===== src/rtl/program_counter.sv =====
// Program-counter register for the single-cycle RV32 core.
// PC advances by INCREMENT or by a signed offset on every edge where LOAD is high.
module program_counter #(
  parameter int unsigned      WIDTH        = 32,
  parameter logic [WIDTH-1:0] RESET_VECTOR = '0,
  parameter int unsigned      INCREMENT    = 4
) (
  input  logic             CLK,
  input  logic             RST,
  input  logic             LOAD,
  input  logic             PCSrc,
  input  logic [WIDTH-1:0] ImmExt,
  output logic [WIDTH-1:0] PC
);

  localparam logic [WIDTH-1:0] STEP = WIDTH'(INCREMENT);

  logic [WIDTH-1:0] pc_q;
  logic [WIDTH-1:0] pc_d;
  logic [WIDTH-1:0] seq_pc;
  logic [WIDTH-1:0] branch_pc;

  // Two separate adders keep the sequential path independent of ImmExt.
  assign seq_pc    = pc_q + STEP;
  assign branch_pc = pc_q + ImmExt;

  always_comb begin
    pc_d = pc_q;
    if (LOAD) begin
      pc_d = PCSrc ? branch_pc : seq_pc;
    end
  end

  always_ff @(posedge CLK or negedge RST) begin
    if (!RST) begin
      pc_q <= RESET_VECTOR;
    end else begin
      pc_q <= pc_d;
    end
  end

  assign PC = pc_q;

endmodule


===== config.mk =====
export PLATFORM = asap7
export DESIGN_NAME = program_counter
export DESIGN_NICKNAME = d
export VERILOG_FILES = /design/src/rtl/program_counter.sv
export SDC_FILE = /design/constraint.sdc
export NUM_CORES = 1
export LEC_CHECK = 0
export BUFFER_PORTS_ARGS = -buffer_cell BUFx2_ASAP7_75t_R
export CAP_MARGIN = 40
export CELL_PAD_IN_SITES_DETAIL_PLACEMENT = 1
export CELL_PAD_IN_SITES_GLOBAL_PLACEMENT = 1
export CORE_MARGIN = 2.5
export CORE_UTILIZATION = 40
export CORNER = TC
export DETAILED_ROUTE_END_ITERATION = 10
export GPL_TIMING_DRIVEN = 0
export PLACE_DENSITY = 0.76
export SYNTH_ARGS = -nofsm -noshare
export SYNTH_HDL_FRONTEND = slang
export SYNTH_SLANG_ARGS = --single-unit

===== constraint.sdc =====
# times in ps, capacitances in fF
create_clock -name CLK -period 774 [get_ports CLK]
set_input_delay 77.4 -clock CLK [delete_from_list [all_inputs] [get_ports CLK]]
set_output_delay 77.4 -clock CLK [all_outputs]
set_load 0.5 [all_outputs]

==> impl_results.md, run 1 <==
- Total power: 0.000624 W
- Overall routed net length: 1.96 mm
- Syn avg cell area: 0.118 sq um
- Remaining global-route overflow: 0
- Detailed Place HPWL: 1.60 mm
- WP data arrival: 619 ps
- F_max: 1.73 GHz
- Total vias in the final route: 5,783
- Hold_buf cts: 0
- Dpl cells: 760
- Mapped Cells: 571
- Worst-margin pin slew: 152 ps
- Root Buffer: BUFx4
- Layout Cells excl Fill: 768
- Area share of the largest cell type after synthesis: 0.180
- Critical path fanouts, max: 7
- Ranking of synthesized cells by area: DFFASRHQNx1 (18%), XNOR2x2 (14%), AND2x2 (7.0%)
- Switching Fraction: 0.430
- Iteration-0 DRC count of the detailed router: 130
- Sequential Power Share: 0.184
- Async set-reset flop share out of synthesis: 1.00
- Slew Viols, Final: 0
- Critical path launch point type: register
- CP endpoint kind: register
- Critical path class: register to register
- FILL cells: 1,184
- Synth-to-layout area growth: 14.3%
- Sw power: 0.000268 W
- Post-CTS setup buffers: 0
- Status: completed
- Final setup violation count: 0
- RSZ-0062 raised after global routing: false
- Port Buffers: 64
- Die Ht: 18.0 um
- Clock power frac: 0.063
- Synth Cell Area: 67.5 sq um
- Antenna Violating Nets Remaining: 0
- Synth Register Bits: 32
- Final Cycle Share: 0.746
- Number of global-route vias before repair: 5,627
- Sequential cell area: 12.1 sq um
- Area of the multi-input gates: 51.0 sq um
- Synth Warn #: 1
- Global-route wire length before repair: 2.97 mm
- Initial Util: 0.412
- Number of CTS-inserted buffers: 5
- Peak supply drop: 1.49 mV
- Clock tree sinks: 32
- Sequential area share after synthesis: 0.180
- Tmin final: 577 ps
- Worst reg-to-reg path cell count: 11
- Reg2reg end: PC[31]
- P_int: 0.000355 W
- Combinational share of power: 0.753
- Die area: 324 sq um
- Pwr/cell area: 8080 mW/mm^2
- Clock-pin slew of the registers on the worst-case setup and hold paths: 24 ps
- Largest net degree at the start of global routing: 33
- GRT Util Overall: 0.0719
- H-tree depth: 2
- Crit Reg-Reg Startpoint: PC[5]
- Cell taking the most area after synthesis: DFFASRHQNx1
- Core area: 164 sq um
- Core Rows: 47
- FF-to-FF setup slack: 197 ps
- Rel. slew slack: 0.524
- Routed vias/inst: 7.53
- Hold crit path type: input port to async pin
- Synth unique cells: 41
- Synth Flop Type: DFFASRHQNx1
- CTS Buffer Depth: 2
- Die width: 18.0 um
- Routability cong.: 0.586
- Layout Skew: 3.91 ps
- MaxCap Viol Count: 0
- WP data required: 816 ps
- Routed WL per cell: 2.56 um
- Worst-skew pair later-pin latency: 59 ps
- Hold slack: 41.3 ps
- Initial DRT Pass Iterations: 4
- Share of cells above drive strength 1: 0.470
- LEAKAGE: 56.1 nW
- Nets: 710
- Max FFs per register: 32
- DRC viols: 0
- # resized after CTS: 0
- CTS tree: built
- TNS Setup: 0 ps
- Final hold vios: 0
- Ant diodes: 0
- # IOs: 68
[Yosys cell counts, drive strengths merged (5+ instances only)]
| cell | n |
|---|---|
| MAJ | 23 |
| OA211 | 23 |
| XOR2 | 5 |
| AO221 | 11 |
| AO21 | 34 |
| OAI21 | 13 |
| BUF | 25 |
| NOR2 | 15 |
| AND2 | 54 |
| AND4 | 10 |
| DFFASRHQN | 32 |
| XNOR2 | 62 |
| OA21 | 31 |
| NAND2 | 23 |
| AOI21 | 7 |
| AND3 | 41 |
| OR4 | 11 |
| AO22 | 10 |
| OR2 | 16 |
| OR3 | 36 |
| OR5 | 7 |
| INV | 57 |
[cell usage in the layout (no fill, tap or decap), types with 2 or more instances in the layout]
cell type,netlist,layout
TIEHIx1,1,32
OA211x2,23,23
XOR2x2,5,5
AO21x1,34,34
NAND3x1,2,2
OAI21x1,13,13
XNOR2x2,61,61
AO22x1,9,9
AND2x2,54,54
AND3x1,41,41
AO211x2,2,2
OR2x2,16,16
MAJx2,23,23
NOR3x1,4,4
NOR2x1,15,15
INVx1,57,57
OR5x1,7,7
AND4x1,10,10
AOI21x1,7,7
AO32x1,4,4
DFFASRHQNx1,32,32
OA21x2,31,31
AO221x1,11,11
BUFx2,23,87
OR3x1,36,36
BUFx4,0,5
OR4x1,11,11
NAND2x1,23,23
OAI22x1,2,2
AOI22x1,2,2
[metal layers]
layer	vias up	GRT usage	wire (um)
M4	43	0.0261	179
M7	-	0	0
M2	3254	0.149	731
M1	2193	-	-
M3	293	0.153	985
M6	0	0	0
M5	0	0.0191	68
[cells by family after synthesis]
group / synth area share
AND/OR/NAND/NOR: 0.299
AO/OA/AOI/OAI: 0.248
buffers and inverters: 0.0652
XOR/XNOR: 0.159
flip-flops: 0.180
adder cells (fa/ha/maj): 0.0477
other: 0.000648
[critical path: stages (launching register included)]
cell         delay, ps
DFFASRHQNx1         84
OR5x1               72
OR5x1               52
BUFx3               27
OR3x1               42
OR3x1               54
OR5x1               68
OR4x1               49
OR3x1               38
OR3x1               31
AO21x1              25
XNOR2x1             13
[through the flow]
| stage | setup slack [ps] | cell area, sq um | util |
|---|---|---|---|
| finish | 197 | 77.2 | 0.471 |
| global placement | 209 | 76.3 | 0.466 |
| floorplan | 252 | 68.9 | - |
| CTS | 203 | 77.2 | 0.471 |
| detailed placement | 205 | 76.3 | 0.466 |
| global route | 185 | 77.2 | 0.471 |
[area by class of cell]
type / instances / share of cell area
Buffer: 25 / 0.0247
Clock buffer: 6 / 0.00926
Clock inverter: 2 / 0.00208
Inverter: 57 / 0.0323
Multi-Input combinational cell: 456 / 0.660
Sequential cell: 32 / 0.157
Tap cell: 94 / 0.0355
Tie cell: 32 / 0.0181
Timing Repair Buffer: 64 / 0.0605
[how the worst max path moves through the flow]
stage,from,to,slack (ps)
after floorplan,PC[5],PC[31],252
after CTS,PC[5],PC[31],203
final,PC[5],PC[31],197
after global placement,PC[5],PC[31],209
after global routing,PC[5],PC[31],185
after detailed placement,PC[3],PC[31],205
[power by group through the flow]
stage / clock (W) / sequential (W) / combinational, W
4_1_cts: 0.0000391 / 0.000115 / 0.000471
3_5_place_dp: 0 / 0.000117 / 0.000469
3_3_place_gp: 0 / 0.000116 / 0.000463
5_1_grt: 0.0000407 / 0.000117 / 0.000491
6_report: 0.0000392 / 0.000115 / 0.000469
2_1_floorplan: 0 / 0.000112 / 0.000389
Note: power is estimated with default switching activity, not from simulation.
==> run 2: changes to the inputs <==
==> constraint.sdc (replaced) <==
# times in ps, capacitances in fF
create_clock -name CLK -period 555 [get_ports CLK]
set_input_delay 55.5 -clock CLK [delete_from_list [all_inputs] [get_ports CLK]]
set_output_delay 55.5 -clock CLK [all_outputs]
set_load 0.5 [all_outputs]
==> impl_results.md, run 2 (synthesis gave the netlist of run 1 again) <==
- CP endpoint kind: register
- Root Buffer: BUFx4
- F_max: 1.84 GHz
- CTS tree: built
- M2 WL: 731 um
- FF-to-FF setup slack: 12 ps
- Status: completed
- Hold_buf cts: 0
- Sequential Power Share: 0.177
- Clock tree sinks: 32
- Share of cells above drive strength 1: 0.476
- DRC viols: 0
- Routed vias/inst: 7.49
- Pwr/cell area: 11,300 mW/mm^2
- Layout Skew: 4.09 ps
- MaxCap Viol Count: 0
- Layout Cells excl Fill: 773
- Routed WL per cell: 2.55 um
- Final Cycle Share: 0.978
- Critical path fanouts, max: 7
- Final setup violation count: 0
- Worst-skew pair later-pin latency: 59 ps
- H-tree depth: 2
- Overall routed net length: 1.97 mm
- Nets: 715
- GRT Util Overall: 0.0725
- Clock power frac: 0.062
- Initial DRT Pass Iterations: 4
- Peak supply drop: 2.08 mV
- Die Ht: 18.0 um
- Final hold vios: 0
- Max FFs per register: 32
- Remaining global-route overflow: 0
- TNS Setup: 0 ps
- Detailed Place HPWL: 1.60 mm
- Core area: 164 sq um
- Clock-pin slew of the registers on the worst-case setup and hold paths: 24 ps
- Initial Util: 0.412
- Total power: 0.000878 W
- Global-route wire length before repair: 3.00 mm
- Ant diodes: 0
- Dpl cells: 760
- Iteration-0 DRC count of the detailed router: 131
- CP max stage delay: 63 ps
- Most common cell after layout, fill and taps aside: BUFx2
- CP max-delay cell: DFFASRHQNx1
- Slew Viols, Final: 0
- Synth-to-layout area growth: 14.9%
- Switching Fraction: 0.428
- Hold crit path type: input port to async pin
- LEAKAGE: 56.8 nW
- Die area: 324 sq um
- Number of CTS-inserted buffers: 5
- # IOs: 68
- Combinational share of power: 0.761
- Rel. slew slack: 0.520
- Critical path launch point type: register
- Die width: 18.0 um
- Tmin final: 543 ps
- DR WL M3: 997 um
- Largest net degree at the start of global routing: 33
- WP data arrival: 585 ps
- P_int: 0.000502 W
- WP data required: 597 ps
- Number of global-route vias before repair: 5,675
- Routability cong.: 0.586
- Commonest non-fill, non-tap cells in the layout: BUFx2 (87), XNOR2x2 (61), INVx1 (57)
- Critical path class: register to register
- Core Rows: 47
- Antenna Violating Nets Remaining: 0
- Sw power: 0.000376 W
- Total vias in the final route: 5,786
- CTS Buffer Depth: 2
- Hold slack: 20.0 ps
- Final Util: 0.474
- RSZ-0062 raised after global routing: false
- Worst-margin pin slew: 154 ps
- CP Cell Sequence: BUFx6f -> OR5x1 -> OR5x1 -> BUFx3 -> OR3x1 -> OR3x2 -> OR5x1 -> OR4x1 -> OR3x1 -> OR3x1 -> AO21x1 -> XNOR2x1
- Port Buffers: 64
- DR WL M4: 175 um
==> run 2: cell count changes in the layout (fill, tap and decap cells not counted), sizes merged <==
cell	previous run	this run
BUF	95	100
==> run 2: through the flow <==
stage                     cell area (sq um)  setup WS, ps
final                                  77.6          12.1
after global placement                 76.3         -9.63
after global routing                   77.6         0.337
after floorplan                        68.9          32.5
after detailed placement               76.3         -14.1
after CTS                              77.6          9.04
==> run 2: final timing paths <==
check	cells past startpoint	end	from
worst max-delay path	12	PC[31]	PC[2]
worst min-delay path	1	PC[27]	RST
worst max register to register	12	PC[31]	PC[2]
worst min register to register	2	PC[31]	PC[31]
max in group asynchronous	1	PC[12]	RST
min in group CLK	3	PC[0]	ImmExt[0]
==> run 2: repair_timing <==
| action | CTS | global route |
|---|---|---|
| setup buffers | 5 | 0 |
| endpoints found under the hold margin | 0 | 0 |
| endpoints found under the setup margin | 2 | 2 |
| gates resized for setup | 1 | 0 |
| pin swaps | 1 | 1 |
==> run 2: critical path: cells and delay by family, from the launching register on <==
family / cells / cell delay [ps]
XOR/XNOR: 1 / 13
buffers and inverters: 2 / 52
AND/OR/NAND/NOR: 8 / 367
AO/OA/AOI/OAI: 1 / 25
flip-flops: 1 / 63
==> run 2: power by group through the flow <==
stage / sequential, W / combinational (W) / clock [W]
finish: 0.000155 / 0.000668 / 0.0000544
global placement: 0.000162 / 0.000646 / 0
global route: 0.000158 / 0.000698 / 0.0000567
detailed placement: 0.000163 / 0.000653 / 0
floorplan: 0.000156 / 0.000543 / 0
CTS: 0.000155 / 0.000669 / 0.0000545
==> run 2: per-layer routing <==
layer  vias up  part of all wire  GRT usage
M3         290              0.51      0.155
M5           0             0.034     0.0191
M6           0                 0          0
M1        2203                 -          -
M2        3248              0.37      0.149
M7           -                 0          0
M4          45             0.089     0.0261
==> run 2: layout make-up <==
type	count	area (sq um)
fill	1187	86.2
multi-input combinational	456	51.0
sequential	32	12.1
timing repair buffer	69	5.10
tap	94	2.74
inverter	57	2.49
buffer	25	1.91
tie	32	1.40
clock buffer	6	0.714
clock inverter	2	0.160
